<file path="src/rtl/hex_disp_pkg.sv">
// Shared definitions for the hex display arbiter: state encoding, digit-word
// geometry and the {enable, nibble} packing helper.
package hex_disp_pkg;

   localparam int unsigned DIGITS  = 8;
   localparam int unsigned NIB_W   = 4;
   localparam int unsigned EN_BIT  = 4;
   localparam int unsigned DIGIT_W = 5;

   typedef enum logic [1:0] {
      IDLE = 2'd0,
      OWN0 = 2'd1,
      OWN1 = 2'd2
   } state_e;

   function automatic logic [DIGIT_W-1:0] pack_digit(input logic en,
                                                     input logic [NIB_W-1:0] nib);
      return {en, nib};
   endfunction

endpackage

</file>
<file path="src/rtl/hex_lz_blank.sv">
// Leading-zero blanking mask: a digit is lit when blanking is off, when it is
// digit 0, or when it or any more significant nibble is nonzero.
module hex_lz_blank
   import hex_disp_pkg::*;
(
   input  logic [31:0] value,
   input  logic        blank,
   output logic [7:0]  en_mask
);

   always_comb begin
      en_mask = '0;
      for (int unsigned k = 0; k < DIGITS; k++) begin
         en_mask[k] = !blank || (k == 0) || ((value >> (k * NIB_W)) != '0);
      end
   end

endmodule

</file>
<file path="src/rtl/hex_display_arbiter.sv">
// Round-robin owner of the 8-digit hex display with a minimum hold time;
// registers the owner's value as eight {enable, nibble} digit words.
module hex_display_arbiter
   import hex_disp_pkg::*;
#(
   parameter int unsigned HOLD_CYCLES = 1000,
   parameter int unsigned CNT_W       = 32
) (
   input  logic        clk_i,
   input  logic        rst_i,
   input  logic [1:0]  req_i,
   input  logic [31:0] data0_i,
   input  logic [31:0] data1_i,
   input  logic        blank_lz_i,
   output logic [1:0]  grant_o,
   output logic [4:0]  hex0_o,
   output logic [4:0]  hex1_o,
   output logic [4:0]  hex2_o,
   output logic [4:0]  hex3_o,
   output logic [4:0]  hex4_o,
   output logic [4:0]  hex5_o,
   output logic [4:0]  hex6_o,
   output logic [4:0]  hex7_o
);

   localparam logic [1:0] ST_IDLE = IDLE;
   localparam logic [1:0] ST_OWN0 = OWN0;
   localparam logic [1:0] ST_OWN1 = OWN1;

   localparam logic [CNT_W-1:0] HOLD_LOAD = CNT_W'(HOLD_CYCLES - 1);

   logic [1:0]         state_q, state_d;
   logic [CNT_W-1:0]   cnt_q, cnt_d;
   logic               ptr_q, ptr_d;
   logic [1:0]         grant_q;
   logic               win;
   logic               owner;
   logic               capture;
   logic [31:0]        sel_data;
   logic [7:0]         en_mask;
   logic [DIGIT_W-1:0] digit_q [DIGITS];

   always_comb begin
      state_d = state_q;
      cnt_d   = cnt_q;
      ptr_d   = ptr_q;
      win     = 1'b0;
      owner   = (state_q == ST_OWN1);
      case (state_q)
         ST_IDLE: begin
            if (req_i != 2'b00) begin
               win     = req_i[ptr_q] ? ptr_q : !ptr_q;
               state_d = win ? ST_OWN1 : ST_OWN0;
               cnt_d   = HOLD_LOAD;
               ptr_d   = !win;
            end
         end
         ST_OWN0, ST_OWN1: begin
            if (cnt_q != '0) begin
               cnt_d = cnt_q - CNT_W'(1);
            end else if (req_i[!owner]) begin
               state_d = owner ? ST_OWN0 : ST_OWN1;
               cnt_d   = HOLD_LOAD;
               ptr_d   = owner;
            end else if (!req_i[owner]) begin
               state_d = ST_IDLE;
            end
         end
         default: begin
            state_d = ST_IDLE;
            cnt_d   = '0;
         end
      endcase
   end

   assign sel_data = (state_q == ST_OWN1) ? data1_i : data0_i;
   assign capture  = ((state_q == ST_OWN0) && req_i[0]) ||
                     ((state_q == ST_OWN1) && req_i[1]);

   hex_lz_blank u_blank (
      .value   (sel_data),
      .blank   (blank_lz_i),
      .en_mask (en_mask)
   );

   always_ff @(posedge clk_i) begin
      if (rst_i) begin
         state_q <= ST_IDLE;
         cnt_q   <= '0;
         ptr_q   <= 1'b0;
         grant_q <= 2'b00;
      end else begin
         state_q <= state_d;
         cnt_q   <= cnt_d;
         ptr_q   <= ptr_d;
         grant_q <= {state_d == ST_OWN1, state_d == ST_OWN0};
      end
   end

   // Enables drop on the edge that enters IDLE; nibble fields keep their value.
   always_ff @(posedge clk_i) begin
      if (rst_i) begin
         for (int unsigned k = 0; k < DIGITS; k++) digit_q[k] <= '0;
      end else if (state_d == ST_IDLE) begin
         for (int unsigned k = 0; k < DIGITS; k++) digit_q[k][EN_BIT] <= 1'b0;
      end else if (capture) begin
         for (int unsigned k = 0; k < DIGITS; k++)
            digit_q[k] <= pack_digit(en_mask[k], sel_data[k*NIB_W +: NIB_W]);
      end
   end

   assign grant_o = grant_q;
   assign hex0_o  = digit_q[0];
   assign hex1_o  = digit_q[1];
   assign hex2_o  = digit_q[2];
   assign hex3_o  = digit_q[3];
   assign hex4_o  = digit_q[4];
   assign hex5_o  = digit_q[5];
   assign hex6_o  = digit_q[6];
   assign hex7_o  = digit_q[7];

endmodule
</file>
<file path="config.mk">
export PLATFORM = asap7
export DESIGN_NAME = hex_display_arbiter
export DESIGN_NICKNAME = d
export VERILOG_FILES = /design/src/rtl/hex_disp_pkg.sv /design/src/rtl/hex_lz_blank.sv /design/src/rtl/hex_display_arbiter.sv
export SDC_FILE = /design/constraint.sdc
export NUM_CORES = 1
export LEC_CHECK = 0
export BUFFER_PORTS_ARGS = -buffer_cell BUFx3_ASAP7_75t_R
export CAP_MARGIN = 20
export CORE_MARGIN = 1
export CORE_UTILIZATION = 56
export CORNER = BC
export CTS_CLUSTER_DIAMETER = 15
export DETAILED_ROUTE_END_ITERATION = 8
export PLACE_DENSITY = 0.83
export SKIP_CTS_REPAIR_TIMING = 1
export SYNTH_ARGS = -nofsm -noshare
export SYNTH_HDL_FRONTEND = slang
export SYNTH_HIERARCHICAL = 1
export SYNTH_MINIMUM_KEEP_SIZE = 0
export SYNTH_SLANG_ARGS = --single-unit
</file>
<file path="constraint.sdc">
# times in ps, capacitances in fF
create_clock -name clk_i -period 337 [get_ports clk_i]
set_input_delay 0 -clock clk_i [delete_from_list [all_inputs] [get_ports clk_i]]
set_output_delay 0 -clock clk_i [all_outputs]
set_load 5 [all_outputs]
</file>
<file path="asap7_excerpts/config.mk">
# From asap7/config.mk (excerpt)
# The design's config.mk overrides what is set with ?=.
export DONT_USE_CELLS          = *x1p*_ASAP7* *xp*_ASAP7*
export DONT_USE_CELLS          += SDF* ICG*
export IO_PLACER_H             ?= M4
export IO_PLACER_V             ?= M5
export MIN_ROUTING_LAYER       ?= M2
export MIN_CLK_ROUTING_LAYER   ?= M4
export MAX_ROUTING_LAYER       ?= M7
</file>
<file path="asap7_excerpts/tech.lef">
# From asap7/lef/asap7_tech_1x_201209.lef (excerpt)
LAYER M1
  TYPE ROUTING ;
  DIRECTION VERTICAL ;
  PITCH 0.036 ;
  WIDTH 0.018 ;
END M1
LAYER M2
  TYPE ROUTING ;
  DIRECTION HORIZONTAL ;
  WIDTH 0.018 ;
  PITCH 0.045 0.036 ;
END M2
LAYER M3
  TYPE ROUTING ;
  DIRECTION VERTICAL ;
  PITCH 0.036 ;
  WIDTH 0.018 ;
END M3
LAYER M4
  TYPE ROUTING ;
  DIRECTION HORIZONTAL ;
  PITCH 0.048 ;
  WIDTH 0.024 ;
END M4
LAYER M5
  TYPE ROUTING ;
  DIRECTION VERTICAL ;
  PITCH 0.048 ;
  WIDTH 0.024 ;
END M5
LAYER M6
  TYPE ROUTING ;
  DIRECTION HORIZONTAL ;
  PITCH 0.064 ;
  WIDTH 0.032 ;
END M6
LAYER M7
  TYPE ROUTING ;
  DIRECTION VERTICAL ;
  PITCH 0.064 ;
  WIDTH 0.032 ;
  TYPE ROUTING ;
  DIRECTION VERTICAL ;
END M7
# From asap7/lef/asap7sc7p5t_28_R_1x_220121a.lef (excerpt)
SITE asap7sc7p5t
  CLASS CORE ;
  SIZE 0.054 BY 0.270 ;
END asap7sc7p5t
</file>
<file path="asap7_excerpts/setRC.tcl">
# From asap7/setRC.tcl (excerpt)
# Resistance in kohm and capacitance in fF, per um of wire. Final timing uses extracted values instead.
set_layer_rc -layer M2 -resistance 4.62311E-02 -capacitance 1.84542E-01
set_layer_rc -layer M3 -resistance 3.63251E-02 -capacitance 1.53955E-01
set_layer_rc -layer M4 -resistance 2.03083E-02 -capacitance 1.89434E-01
set_layer_rc -layer M5 -resistance 1.93005E-02 -capacitance 1.71593E-01
set_layer_rc -layer M6 -resistance 1.18619E-02 -capacitance 1.76146E-01
set_layer_rc -layer M7 -resistance 1.25311E-02 -capacitance 1.47030E-01
set_wire_rc -signal -resistance 3.23151E-02 -capacitance 1.73323E-01
set_wire_rc -clock -resistance 5.13971E-02 -capacitance 1.44549E-01
</file>
<file path="asap7_excerpts/cells.lib">
/* An excerpt, not the whole library; the values are those that the flow read. Cells: for some kinds
   of gate, the type with the most instances after synthesis of run 1. It also covers part of the
   worst setup path after layout of run 1. Delay tables are given for some arcs of that path, cut to
   the rows and columns near its slews and loads. Units and nominal conditions, the same in each
   file, are given once. Other cells, attributes and tables are omitted. */
/* asap7/lib/NLDM/asap7sc7p5t_AO_RVT_FF_nldm_211120.lib.gz */
library (asap7sc7p5t_AO_RVT_FF_nldm_211120) {
  delay_model : table_lookup;
  capacitive_load_unit (1,ff);
  leakage_power_unit : "1pW";
  time_unit : "1ps";
  voltage_unit : "1V";
  nom_temperature : 0;
  nom_voltage : 0.77;
  operating_conditions (PVT_0P77V_0C) {
    process : 1;
    temperature : 0;
    voltage : 0.77;
  }
  lu_table_template (delay_template_7x7_x1) {
    variable_1 : input_net_transition;
    variable_2 : total_output_net_capacitance;
  }
  cell (AOI211x1_ASAP7_75t_R) {
    area : 0.17496;
    pin (Y) {
      direction : output;
      function : "(!A1 * !B * !C) + (!A2 * !B * !C)";
      max_capacitance : 46.08;
      timing () {
        related_pin : "A1";
        timing_sense : negative_unate;
        timing_type : combinational;
        cell_fall (delay_template_7x7_x1) {
          index_1 ("20, 40, 80");
          index_2 ("5.76, 11.52, 23.04");
          values ( \
            "34.6337, 57.7447, 103.589", \
            "38.7082, 61.7836, 107.546", \
            "46.1589, 69.9087, 115.82" \
          );
        }
      }
    }
    pin (A1) {
      direction : input;
      capacitance : 0.91577;
    }
    pin (A2) {
      direction : input;
      capacitance : 0.997;
    }
    pin (B) {
      direction : input;
      capacitance : 0.975073;
    }
    pin (C) {
      direction : input;
      capacitance : 1.05968;
    }
  }
}
/* asap7/lib/NLDM/asap7sc7p5t_INVBUF_RVT_FF_nldm_220122.lib.gz */
library (asap7sc7p5t_INVBUF_RVT_FF_nldm_211120) {
  cell (INVx1_ASAP7_75t_R) {
    area : 0.04374;
    leakage_power () {
      value : 32.6162;
    }
    pin (Y) {
      direction : output;
      function : "!A";
      max_capacitance : 46.08;
    }
    pin (A) {
      direction : input;
      capacitance : 0.683716;
    }
  }
}
/* asap7/lib/NLDM/asap7sc7p5t_SIMPLE_RVT_FF_nldm_211120.lib.gz */
library (asap7sc7p5t_SIMPLE_RVT_FF_nldm_250407) {
  lu_table_template (delay_template_7x7) {
    variable_1 : input_net_transition;
    variable_2 : total_output_net_capacitance;
  }
  cell (AND2x2_ASAP7_75t_R) {
    area : 0.08748;
    pin (Y) {
      direction : output;
      function : "(A * B)";
      max_capacitance : 92.16;
      timing () {
        related_pin : "B";
        timing_sense : positive_unate;
        timing_type : combinational;
        cell_rise (delay_template_7x7) {
          index_1 ("5, 10, 20");
          index_2 ("1.44, 2.88");
          values ( \
            "14.5526, 17.064", \
            "16.0074, 18.5079", \
            "18.674, 21.1732" \
          );
        }
      }
    }
    pin (A) {
      direction : input;
      capacitance : 0.565527;
    }
    pin (B) {
      direction : input;
      capacitance : 0.577011;
    }
  }
  cell (AND3x1_ASAP7_75t_R) {
    area : 0.08748;
    cell_leakage_power : 64.4823;
    leakage_power () {
      value : 64.4823;
    }
    pin (Y) {
      direction : output;
      function : "(A * B * C)";
      max_capacitance : 46.08;
    }
    pin (A) {
      direction : input;
      capacitance : 0.653322;
    }
    pin (B) {
      direction : input;
      capacitance : 0.612447;
    }
    pin (C) {
      direction : input;
      capacitance : 0.645417;
    }
  }
  cell (AND4x1_ASAP7_75t_R) {
    area : 0.10206;
    pin (Y) {
      direction : output;
      function : "(A * B * C * D)";
      max_capacitance : 46.08;
      timing () {
        related_pin : "A";
        timing_sense : positive_unate;
        timing_type : combinational;
        cell_rise (delay_template_7x7) {
          index_1 ("40, 80");
          index_2 ("2.88, 5.76, 11.52");
          values ( \
            "34.4487, 42.9974, 58.6001", \
            "39.8546, 48.3928, 64.3509" \
          );
        }
      }
      timing () {
        related_pin : "B";
        timing_sense : positive_unate;
        timing_type : combinational;
        cell_rise (delay_template_7x7) {
          index_1 ("20, 40");
          index_2 ("2.88, 5.76");
          values ( \
            "30.9288, 39.3194", \
            "34.2178, 42.7747" \
          );
        }
      }
    }
    pin (A) {
      direction : input;
      capacitance : 0.65759;
    }
    pin (B) {
      direction : input;
      capacitance : 0.613859;
    }
    pin (C) {
      direction : input;
      capacitance : 0.612111;
    }
    pin (D) {
      direction : input;
      capacitance : 0.630056;
    }
  }
  cell (XNOR2x2_ASAP7_75t_R) {
    area : 0.16038;
    pin (Y) {
      direction : output;
      function : "(A * B) + (!A * !B)";
      max_capacitance : 92.16;
      timing () {
        related_pin : "B";
        timing_sense : non_unate;
        timing_type : combinational;
        cell_rise (delay_template_7x7) {
          index_1 ("80, 160");
          index_2 ("1.44, 2.88");
          values ( \
            "33.1852, 35.4639", \
            "40.6356, 42.9341" \
          );
        }
      }
    }
    pin (A) {
      direction : input;
      capacitance : 1.08224;
    }
    pin (B) {
      direction : input;
      capacitance : 1.01434;
    }
  }
}
/* asap7/lib/NLDM/asap7sc7p5t_SEQ_RVT_FF_nldm_220123.lib */
library (asap7sc7p5t_SEQ_RVT_FF_nldm_220123) {
  lu_table_template (delay_template_7x7) {
    variable_1 : input_net_transition;
    variable_2 : total_output_net_capacitance;
  }
  cell (DFFHQNx1_ASAP7_75t_R) {
    area : 0.2916;
    leakage_power () {
      value : 150.698;
    }
    pin (QN) {
      direction : output;
      function : "IQN";
      max_capacitance : 46.08;
      timing () {
        related_pin : "CLK";
        timing_sense : non_unate;
        timing_type : rising_edge;
        cell_rise (delay_template_7x7) {
          index_1 ("10, 20");
          index_2 ("2.88, 5.76");
          values ( \
            "44.0722, 53.2093", \
            "46.6707, 55.7888" \
          );
        }
      }
    }
    pin (CLK) {
      direction : input;
      capacitance : 0.52201;
    }
    pin (D) {
      direction : input;
      capacitance : 0.62135;
    }
    ff (IQN,IQNN) {
      clocked_on : "CLK";
      next_state : "!D";
    }
  }
}
</file>
[Use of the excerpt's cells after synthesis of run 1]
Instances and area
  DFFHQNx1: number 75, area of all instances 21.870 µm²
  INVx1: number 72, area of all instances 3.149 µm²
  AND3x1: number 50, area of all instances 4.374 µm²
  AND2x2: number 27, area of all instances 2.362 µm²
  AND4x1: number 7, area of all instances 0.714 µm²
  AOI211x1: number 4, area of all instances 0.700 µm²
  XNOR2x2: number 3, area of all instances 0.481 µm²
  types not in the excerpt (28): number 299, area of all instances 31.274 µm²
  total: number 537, area of all instances 64.925 µm²

[Cell delays on the worst setup path of the routed design of run 1]
With extracted wires. A load is pins plus wire; the timer also models wire resistance, so a delay can differ from the table's value at that load.
Launch
  kind: register -> register
  launch clock arrival: 45.4 ps
Arcs
  DFFHQNx1: pins CLK -> QN, edge in and out rise -> rise, input wire delay 0.0 ps, input slew 17.4 ps, load 4.47 fF, cell delay 50.9 ps
  AND4x1: pins B -> Y, edge in and out rise -> rise, input wire delay 0.2 ps, input slew 36.1 ps, load 4.73 fF, cell delay 38.8 ps
  AND3x1: pins C -> Y, edge in and out rise -> rise, input wire delay 0.5 ps, input slew 35.5 ps, load 7.58 fF, cell delay 40.0 ps
  AND4x1: pins A -> Y, edge in and out rise -> rise, input wire delay 1.2 ps, input slew 50.8 ps, load 7.16 fF, cell delay 47.8 ps
  AOI211x1: pins A1 -> Y, edge in and out rise -> fall, input wire delay 1.0 ps, input slew 49.9 ps, load 10.27 fF, cell delay 58.0 ps
  XNOR2x2: pins B -> Y, edge in and out fall -> rise, input wire delay 2.1 ps, input slew 106.0 ps, load 0.67 fF, cell delay 34.4 ps
  AND2x2: pins B -> Y, edge in and out rise -> rise, input wire delay 0.1 ps, input slew 8.9 ps, load 0.66 fF, cell delay 14.3 ps
End of the path
  data arrival time: 334.6 ps
  required time: 378.2 ps
  setup slack: 43.6 ps

==> out/qor.csv, run 1 <==
stage,metric,value,unit
timing,RSZ-0062 raised after global routing,false,
global_route,first-pass GRT wire length,2.18,mm
drt,drt pass-1 iters,4,
clocking,"Clk Latency, worst-skew pair",47,ps
layout,Post-Layout Cell Count,817,
layout,Area Growth Syn to Fin,29.8,%
pwr,Final Power,1.13,mW
clocking,"CTS clk-pin slew, worst paths",18,ps
global_route,GRT overflow,0,
die,FP Rows,39,
yosys,Syn Inst Count,537,
die,I/O pin count,111,
die,Starting Density,0.577,
pwr,Worst VDD drop,6.91,mV
clocking,CTS tree,built,
timing,Setup TNS Final,0,ps
place,Place WS,42.0,ps
timing,worst slew pin tran,110,ps
critical_path,CP Data Required Time,378,ps
global_route,vias in the first global route,4597,
layout,FF/Latch Area,21.9,um2
die,Die ar.,163,um2
place,routability cong.,0.534,
drt,via count,5864,
layout,share of cells above drive strength 1,0.494,
drt,routed wire length,1.62,mm
timing,final worst path period need,293,ps
layout,Multi-input gate area,36.8,um2
clocking,CTS root buf,BUFx4,
place,Buffers on Ports,110,
timing,Final period util,0.871,
global_route,largest net degree at the start of global routing,41,
drt,Final ANT Viol Nets,0,
worst_hold_path,Hold WC Path Type,in -> reg,
layout,"Core Util, Final",0.749,
drt,Via density,7.18,
critical_path,CP Class,reg -> reg,
timing,Slew headroom,0.657,
timing,max-slew violations,0,
yosys,mean post-synth cell area,0.121,um2
place,HPWL Detailed,1.05,mm
yosys,Synth Cell Area,64.9,um2
yosys,"top cells by area, synth","DFFHQNx1 34%, AND3x1 6.7%, OA211x2 6.6%, AO21x1 6.6%, NAND2x1 6.2%",
drt,Initial DRC Count,79,
timing,Max Clock Skew,3.10,ps
timing,worst hold margin,6.89,ps
critical_path,Reg2Reg Setup Slack,44,ps
pwr,Static Leak,54.9,nW
clocking,clk buf depth,2,
yosys,leading area contributor after synthesis,DFFHQNx1,
yosys,Seq cells post-synth,75,
place,Placed Cells,698,
layout,final instance area,84.3,um2
drt,# DRC,0,
clocking,CTS sink count,75,
timing,fmax,3.41,GHz
clocking,Num CTS Buffers,9,
yosys,"Net Count, Synth",606,
place,Post-DP Area,74.8,um2
layout,# diodes,0,
critical_path,CP Launch Type,register,
global_route,Total GRT Usage,0.101,
critical_path,worst-path fanout max,12,
timing,setup violators final,0,
timing,fin worst setup slack,43.6,ps
yosys,post-synthesis cell type count,35,
clocking,H-tree Lvls,3,
die,die height,12.8,um
yosys,yosys warns,33,
yosys,post-synth top area share,0.337,
die,Die Wd,12.8,um
layout,FILL cells,494,
status,status,"complete, no violations",
pwr,PwrDens,13400,mW/mm2
drt,wire per inst,1.98,um
die,core box area,113,um2
yosys,sequential fraction of the synthesis area,0.337,
critical_path,CP Capture Type,register,
critical_path,crit path DAT,335,ps
layout,nets@finish,803,
timing,Final Hold Vio Count,0,
flow_run,MaxCap Viol Count,0,
[synthesized netlist by cell type, drive strengths merged]
master / n
AO211: 2
AND4: 9
OAI21: 1
AO221: 3
AND3: 50
INV: 72
NAND2: 46
OR3: 14
OR2: 4
OA22: 2
OAI22: 3
AO22: 8
NAND3: 5
NOR2: 9
OA211: 37
BUF: 38
AOI21: 10
TIEHI: 1
XNOR2: 3
DFFHQN: 75
OA31: 8
OA21: 34
AOI211: 4
AND2: 27
OR5: 5
AO21: 50
AND5: 8
OR4: 9
[per-layer routing]
layer / wire length [um] / global-route usage / vias up
M1: - / - / 2272
M2: 560 / 0.236 / 3044
M3: 811 / 0.192 / 452
M4: 161 / 0.0272 / 96
M5: 85 / 0.0391 / 0
M6: 0 / 0 / 0
M7: 0 / 0 / -
[cell type report]
| type | count | share of cell area |
|---|---|---|
| Clock buffer | 14 | 0.0216 |
| Clock inverter | 2 | 0.00173 |
| Inverter | 72 | 0.0374 |
| Multi-Input combinational cell | 351 | 0.437 |
| Sequential cell | 75 | 0.259 |
| Tap cell | 78 | 0.0270 |
| Tie cell | 1 | 0.000519 |
| Timing Repair Buffer | 224 | 0.215 |
[flip-flops by register name (all words and copies together), names as in the netlist]
signal   cells
state_q      2
cnt_q       32
digit_q     40
ptr_q        1
[cell usage in the layout (no fill, tap or decap), types with 3 or more instances in the layout]
cell type / instances
BUFx3: 120
BUFx2: 103
DFFHQNx1: 75
INVx1: 72
AND3x1: 50
AO21x1: 49
NAND2x1: 46
OA211x2: 37
OA21x2: 34
AND2x2: 27
OR3x1: 12
AOI21x1: 10
NOR2x1: 9
OR4x1: 9
BUFx4: 9
AO22x1: 8
OA31x2: 8
AND4x1: 7
AND5x1: 6
NAND3x1: 5
OR5x1: 5
AOI211x1: 4
OR2x2: 4
BUFx4f: 4
XNOR2x2: 3
OAI22x1: 3
[critical path, cell delays in order, from the launching register on]
cell      delay, ps
DFFHQNx1         51
AND4x1           39
AND3x1           40
AND4x1           48
AOI211x1         58
XNOR2x2          34
AND2x2           14
[power by group]
group          leakage (nW)  internal, mW  total (mW)  switching (mW)
Combinational          41.1         0.219       0.451           0.231
Clock                  1.59         0.135       0.256           0.121
Sequential             12.2         0.394       0.426          0.0319
[final timing paths]
path	from	endpoint	cells after the start
worst max-delay path	cnt_q[10]$_SDFFE_PP0P_	cnt_q[20]$_SDFFE_PP0P_	6
worst min-delay path	data1_i[2]	digit_q[0][2]$_SDFFCE_PN0P_	5
worst max register to register	cnt_q[10]$_SDFFE_PP0P_	cnt_q[20]$_SDFFE_PP0P_	6
worst min register to register	cnt_q[31]$_SDFFE_PP0P_	cnt_q[31]$_SDFFE_PP0P_	1
[kinds of logic after synthesis]
logic type      synth area share
flops                      0.337
compound gates             0.287
buf+inv                   0.0952
simple gates               0.273
xor+xnor                 0.00741
other cells             0.000674
No activity file was read; power rests on OpenSTA's default activity.
==> run 2: changes to the inputs <==
Settings changed: ABC_AREA set to 1, SKIP_CTS_REPAIR_TIMING 1 to unset.
==> run 2 against run 1 <==
Compared with the run above:
- clock-buffer cell count is 1 lower
- utilization grew 0.55 points
- critical path depth is 5 higher
- synthesized area shrank 0.94%
- die area down 0.80%
- via count down 5.7%
- final cell count is 1.3% higher
- routed wire length shrank 1.5%
- global-route usage grew 2.0 points
- total power rose by 60%
==> out/qor.csv, run 2 <==
stage,metric,value,unit,change
timing,Final period util,0.826,,-0.0448
yosys,post-synthesis cell type count,29,,-17%
die,FP Rows,39,,unchanged
clocking,CTS tree,built,,
worst_hold_path,hold path start,rst_i,,
pwr,Final Power,1.81,mW,+60%
drt,via count,5528,,-5.7%
critical_path,CP Capture Type,register,,
critical_path,crit path DAT,324,ps,-11 ps
global_route,first-pass GRT wire length,2.57,mm,+18%
drt,Final ANT Viol Nets,0,,unchanged
layout,FF/Latch Area,21.9,um2,unchanged
layout,max FFs per register,40,,unchanged
die,die height,12.7,um,-0.40%
yosys,mean post-synth cell area,0.120,um2,-0.94%
yosys,Post-synth top cells,"77 x INVx1, 75 x DFFHQNx1, 58 x AO21x1",,
place,Buffers on Ports,110,,unchanged
yosys,most frequent cell after synthesis,INVx1,,
clocking,"CTS clk-pin slew, worst paths",18,ps,about the same
critical_path,Reg2Reg Depth,11,,+5
die,core box area,112,um2,-0.51%
layout,most frequent cells in the layout,"114 x BUFx3, 109 x BUFx2, 77 x INVx1, 75 x DFFHQNx1, 58 x AO21x1",,
pwr,Static Leak,52.7,nW,-4.1%
place,routability cong.,0.533,,-0.15%
layout,nets@finish,815,,+1.5%
timing,worst slew pin tran,138,ps,+28.5 ps
critical_path,CP Class,reg -> reg,,
clocking,H-tree Lvls,3,,unchanged
worst_hold_path,Hold WC Path Type,in -> reg,,
yosys,Synth Cell Area,64.3,um2,-0.94%
timing,Slew headroom,0.567,,-0.0891
layout,"most common cell after layout, fill and taps aside",BUFx3,,
drt,Via density,6.68,,-7.0%
yosys,Post-synth ARST share,0,,unchanged
layout,"Most flops, register",digit_q,,
drt,Initial DRC Count,50,,-37%
place,Place WS,63.0,ps,+21.1 ps
yosys,area share of fa/ha/maj cells after synthesis,0,,unchanged
yosys,leading area contributor after synthesis,DFFHQNx1,,
critical_path,Critical Path Max Stage Delay,49,ps,-9 ps
layout,share of cells above drive strength 1,0.397,,-0.0966
timing,Max Clock Skew,3.10,ps,-0.00513 ps
critical_path,RR Endpoint,cnt_q[11]$_SDFFE_PP0P_,,
timing,RSZ-0062 raised after global routing,false,,
clocking,Num CTS Buffers,9,,unchanged
die,Die ar.,162,um2,-0.80%
pwr,Worst VDD drop,10.5,mV,+52%
layout,Area Growth Syn to Fin,31.4,%,
critical_path,Crit. Startpoint,cnt_q[4]$_SDFFE_PP0P_,,
yosys,Compound-Gate Fraction of Synth Area,0.259,,-0.0277
timing,setup violators final,0,,unchanged
clocking,setup bufs post-CTS,0,,
yosys,Seq cells post-synth,75,,unchanged
yosys,sequential fraction of the synthesis area,0.340,,+0.00321
critical_path,R2R Path Start,cnt_q[4]$_SDFFE_PP0P_,,
timing,final worst path period need,278,ps,-15.1 ps
global_route,Total GRT Usage,0.120,,+0.0196
yosys,post-synthesis xor/xnor area fraction,0.00998,,+0.00256
layout,top flop regs,"digit_q x40, cnt_q x32, state_q x2",,
status,status,"complete, no violations",,
global_route,GRT overflow,0,,unchanged
die,Die Wd,12.7,um,-0.40%
clocking,"Clk Latency, worst-skew pair",47,ps,about the same
yosys,"Net Count, Synth",606,,unchanged
clocking,clk buf depth,2,,unchanged
layout,Multi-input gate area,36.9,um2,+0.12%
critical_path,Reg2Reg Setup Slack,59,ps,+15 ps
yosys,post-synth top area share,0.340,,+0.00321
timing,max-slew violations,0,,unchanged
pwr,PwrDens,21400,mW/mm2,+60%
critical_path,slowest CP cell,DFFHQNx1,,
layout,FILL cells,512,,+3.6%
layout,final instance area,84.5,um2,+0.22%
place,HPWL Detailed,1.02,mm,-3.1%
critical_path,crit-path cells,"NAND2x1, NOR2x1, NAND2x2, NOR2x2, AND2x4, NAND2x2, NAND2x2, INVx4, NAND2x1, NOR2x1, NOR3x2",,
clocking,CTS root buf,BUFx4,,
timing,Setup TNS Final,0,ps,unchanged
timing,Final Hold Vio Count,0,,unchanged
yosys,yosys warns,33,,unchanged
drt,drt pass-1 iters,3,,-1
global_route,vias in the first global route,5308,,+15%
layout,# diodes,0,,unchanged
critical_path,cell mode on critical path,NAND2x2,,
critical_path,CP Capture Point,cnt_q[11]$_SDFFE_PP0P_,,
flow_run,MaxCap Viol Count,0,,unchanged
drt,# DRC,0,,unchanged
die,I/O pin count,111,,unchanged
critical_path,CP Launch Type,register,,
yosys,"top cells by area, synth","DFFHQNx1 34%, AO21x1 7.9%, NAND2x1 7.6%, NOR2x1 7.1%, AO22x1 6.7%",,
timing,fmax,3.59,GHz,+5.4%
yosys,largest family of logic cells by synthesized area,simple AND/OR/NAND/NOR gates,,
critical_path,Top Family by Delay on Critical Path,simple AND/OR/NAND/NOR gates,,
die,Starting Density,0.574,,-0.00254
critical_path,CP bufs+invs,1,,+1
timing,fin worst setup slack,58.7,ps,+15.1 ps
critical_path,CP Data Required Time,383,ps,+4 ps
yosys,Syn Inst Count,537,,unchanged
place,Post-DP Area,74.6,um2,-0.21%
critical_path,WP depth,11,,+5
drt,wire per inst,1.92,um,-2.9%
clocking,CTS sink count,75,,unchanged
critical_path,worst-path fanout max,17,,+5
yosys,Simple-Gate Fraction of Synth Area,0.304,,+0.0312
drt,routed wire length,1.59,mm,-1.5%
global_route,largest net degree at the start of global routing,41,,unchanged
yosys,Post-synth top flop,DFFHQNx1,,
-- run 2: kinds of logic (layout without fill, tap and decap cells) --
group | Yosys count | after routing
xor gates and xnor gates | 4 | 4
DFF | 75 | 75
other | 1 | 1
AOI/OAI and AO/OA | 156 | 156
buffers and inverters | 104 | 317
and+or+nand+nor | 197 | 197
-- run 2: layout make-up --
| class | count | area share |
|---|---|---|
| clock buffers | 13 | 0.0211 |
| clock inverters | 2 | 0.00207 |
| inverters | 80 | 0.0428 |
| multi-input cells | 357 | 0.436 |
| flip-flops and latches | 75 | 0.259 |
| well taps | 78 | 0.0269 |
| tie cells | 1 | 0.000518 |
| repair buffers | 222 | 0.211 |
-- run 2: worst min path at each step --
stage,endpoint,slack (ps),depth (start not counted)
floorplan,cnt_q[14]$_SDFFE_PP0P_,11,2
global placement,cnt_q[30]$_SDFFE_PP0P_,21,2
detailed placement,cnt_q[30]$_SDFFE_PP0P_,21,2
CTS,state_q[0]$_SDFF_PP0_,0.5,5
global route,digit_q[1][13]$_SDFFCE_PN0P_,0.1,5
finish,cnt_q[30]$_SDFFE_PP0P_,0.4,4
-- run 2: tightest hold or removal path, cell delays in order --
cell and delay [ps]:
BUFx2 10, BUFx3 13, BUFx2 27, AOI21x1 9
-- run 2: per-stage QoR --
step	hold slack (ps)	util	std cells
6_report	0.411	0.754	828
4_1_cts	0.494	0.753	827
5_1_grt	0.116	0.754	828
3_3_place_gp	20.8	0.666	705
3_5_place_dp	20.7	0.666	705
2_1_floorplan	10.9	-	537
-- run 2: repair_timing --
| action | in CTS | in global routing |
|---|---|---|
| hold buffers | 107 | 1 |
| endpoints found under the hold margin | 52 | 1 |
| resized for setup | 0 | 0 |
| setup endpoints to repair | 0 | 0 |
-- run 2: metal layers --
metal	track usage	routed length, um
M7	0	0
M6	0	0
M5	0.0419	78
M4	0.0242	150
M3	0.256	807
M2	0.263	557
-- run 2: power breakdown --
group / internal, mW / leakage [nW] / switching [mW]
Clock: 0.138 / 1.63 / 0.120
Combinational: 0.411 / 38.8 / 0.611
Sequential: 0.475 / 12.3 / 0.0543
==> run 3: changes to the inputs <==
Settings changed: CORE_UTILIZATION 56 to 50, PLACE_DENSITY 0.83 to 0.78.
Clock period 337 ps to 230 ps, I/O delays scaled along.
==> run 3 against run 2 <==
Compared with the run above:
- the flow now finishes with violations (negative setup slack)
- first-iteration DRC count fell by 8.0%
- clock skew down 0.15 ps
- flip-flop and latch count unchanged
==> out/qor.csv, run 3 (same netlist as run 2, synthesis figures left out) <==
stage,metric,value,unit,change
worst_hold_path,Hold WC Path Type,in -> reg,,
timing,Slew headroom,0.793,,+0.226
critical_path,Critical Path Max Stage Delay,41,ps,-8 ps
clocking,CTS root buf,BUFx4,,
layout,Post-Layout Cell Count,894,,+8.0%
timing,Max Clock Skew,2.94,ps,-0.155 ps
layout,max FFs per register,40,,unchanged
die,die height,13.3,um,+4.9%
critical_path,cell mode on critical path,OAI21x1,,
drt,routed wire length,1.65,mm,+3.3%
clocking,clk buf depth,2,,unchanged
die,Die ar.,178,um2,+10%
drt,wire length on M2,572,um,+2.7%
drt,# DRC,0,,unchanged
place,Place WS,3.28,ps,-59.8 ps
pwr,Worst VDD drop,17.1,mV,+63%
status,failing checks,negative setup slack,,
clocking,"Clk Latency, worst-skew pair",48,ps,about the same
pwr,PwrDens,32400,mW/mm2,+51%
timing,fmax,4.34,GHz,+21%
global_route,GRT overflow,0,,unchanged
global_route,GR Util M2,0.238,,-0.0253
die,Die Wd,13.3,um,+4.9%
critical_path,slowest CP cell,DFFHQNx1,,
critical_path,CP bufs+invs,3,,+2
critical_path,crit path DAT,266,ps,-58 ps
layout,final instance area,91.4,um2,+8.2%
drt,Via density,6.47,,-3.1%
layout,Area Growth Syn to Fin,42.1,%,
clocking,"CTS clk-pin slew, worst paths",18,ps,about the same
drt,drt pass-1 iters,4,,+1
critical_path,Reg2Reg Setup Slack,-0.4,ps,-59 ps
global_route,GRT busiest layer,M2,,
timing,fin worst setup slack,-0.395,ps,-59.1 ps
critical_path,CP Data Required Time,265,ps,-117 ps
clocking,Num CTS Buffers,9,,unchanged
timing,setup violators final,1,,+1
drt,via count,5786,,+4.7%
timing,RSZ-0062 raised after global routing,true,,
global_route,vias in the first global route,5551,,+4.6%
global_route,routing usage on M4,0.0298,,+0.00559
place,routability cong.,0.568,,+6.7%
critical_path,CP Class,reg -> reg,,
die,FP Rows,41,,+5.1%
critical_path,worst-path fanout max,8,,-9
layout,"Most flops, register",digit_q,,
layout,most frequent cells in the layout,"154 x BUFx3, 121 x BUFx2, 74 x INVx1, 74 x DFFHQNx1, 58 x AO21x1",,
layout,"most common cell after layout, fill and taps aside",BUFx3,,
layout,share of cells above drive strength 1,0.450,,+0.0522
clocking,CTS sink count,75,,unchanged
timing,Final period util,1.00,,+0.176
drt,Final ANT Viol Nets,0,,unchanged
global_route,Total GRT Usage,0.113,,-0.00781
layout,FILL cells,558,,+9.0%
pwr,Final Power,2.97,mW,+64%
place,HPWL Detailed,1.12,mm,+9.6%
drt,M3 WL,821,um,+1.7%
timing,Final Hold Vio Count,0,,unchanged
global_route,first-pass GRT wire length,2.60,mm,+1.2%
die,core box area,125,um2,+12%
layout,# diodes,0,,unchanged
critical_path,crit-path cells,"NAND2x1, NOR2x1, NAND2x1, BUFx3, INVx2, NAND2x2, OAI21x1, INVx1, OAI21x1, NAND2x1, OAI21x1, OAI21x1",,
clocking,H-tree Lvls,3,,unchanged
critical_path,CP Launch Type,register,,
global_route,M3 usage,0.236,,-0.0202
layout,top flop regs,"digit_q x40, cnt_q x32, state_q x2",,
pwr,Static Leak,60.4,nW,+15%
layout,nets@finish,876,,+7.5%
die,I/O pin count,111,,unchanged
die,Starting Density,0.515,,-0.0594
critical_path,CP Capture Type,register,,
flow_run,MaxCap Viol Count,0,,unchanged
place,Post-DP Area,78.7,um2,+5.5%
drt,Initial DRC Count,46,,-8.0%
clocking,CTS tree,built,,
drt,WL M4,162,um,+8.0%
place,Buffers on Ports,110,,unchanged
place,Placed Cells,750,,+6.4%
critical_path,Top Family by Delay on Critical Path,simple AND/OR/NAND/NOR gates,,
timing,max-slew violations,0,,unchanged
drt,wire per inst,1.84,um,-4.4%
timing,final worst path period need,230,ps,-47.9 ps
global_route,largest net degree at the start of global routing,34,,-17%
status,status,"complete, but fails checks",,
timing,worst slew pin tran,66.1,ps,-72.3 ps
-- run 3: cell types whose count changed in the layout (fill, tap and decap cells not counted), moves of 2 or more --
| cell | change |
|---|---|
| BUFx12 | +2 |
| BUFx2 | +12 |
| BUFx3 | +40 |
| BUFx6f | +6 |
| INVx1 | -3 |
| INVx2 | +2 |
-- run 3: routing by layer --
metal  share of wire  vias up
M7                 0        -
M6                 0        0
M5             0.054        0
M4             0.098       89
M3              0.50      402
M2              0.35     2996
M1                 -     2299
-- run 3: worst min-delay path: cells and delay by family --
kind                   cells  cell delay (ps)
buffers and inverters      2               24
and+or+nand+nor            1               11
AOI/OAI and AO/OA          2               28
-- run 3: what timing repair did --
action	in CTS	in global routing
setup buffers	0	6
hold endpoints to repair	54	4
hold buffers	117	4
setup endpoints to repair	0	19
gates resized for setup	0	6
-- run 3: path summary, 6_finish.rpt --
path                                  endpoint                    startpoint  cells past startpoint
setup reg to reg    digit_q[0][4]$_SDFFE_PP0P_        cnt_q[11]$_SDFFE_PP0P_                     12
hold / removal    digit_q[0][13]$_SDFFCE_PN0P_                   data1_i[11]                      5
hold reg to reg   digit_q[0][14]$_SDFFCE_PN0P_  digit_q[0][14]$_SDFFCE_PN0P_                      1
setup / recovery    digit_q[0][4]$_SDFFE_PP0P_        cnt_q[11]$_SDFFE_PP0P_                     12
-- run 3: power breakdown --
part           leakage, nW  internal [mW]  switching [mW]
Sequential            12.3          0.697          0.0690
Clock                 2.46          0.310           0.187
Combinational         45.7          0.743           0.959
Total                 60.4           1.75            1.22
-- run 3: layout make-up --
cell class	count	area [um2]	share of cell area
well taps	82	2.39	0.0262
flip-flops and latches	75	21.9	0.239
inverters	80	3.69	0.0404
repair buffers	282	23.3	0.255
clock buffers	15	2.61	0.0286
multi-input cells	358	37.2	0.407
clock inverters	1	0.321	0.00351
tie cells	1	0.0437	0.000479
-- run 3: through the flow --
stage | util | setup TNS, ps | hold WS [ps]
after floorplan | - | -2.63 | 10.9
after global placement | 0.630 | 0 | 21.5
after detailed placement | 0.630 | 0 | 21.3
after CTS | 0.722 | 0 | 0.00615
after global routing | 0.731 | -37.0 | 0.787
final | 0.731 | -0.395 | 2.97
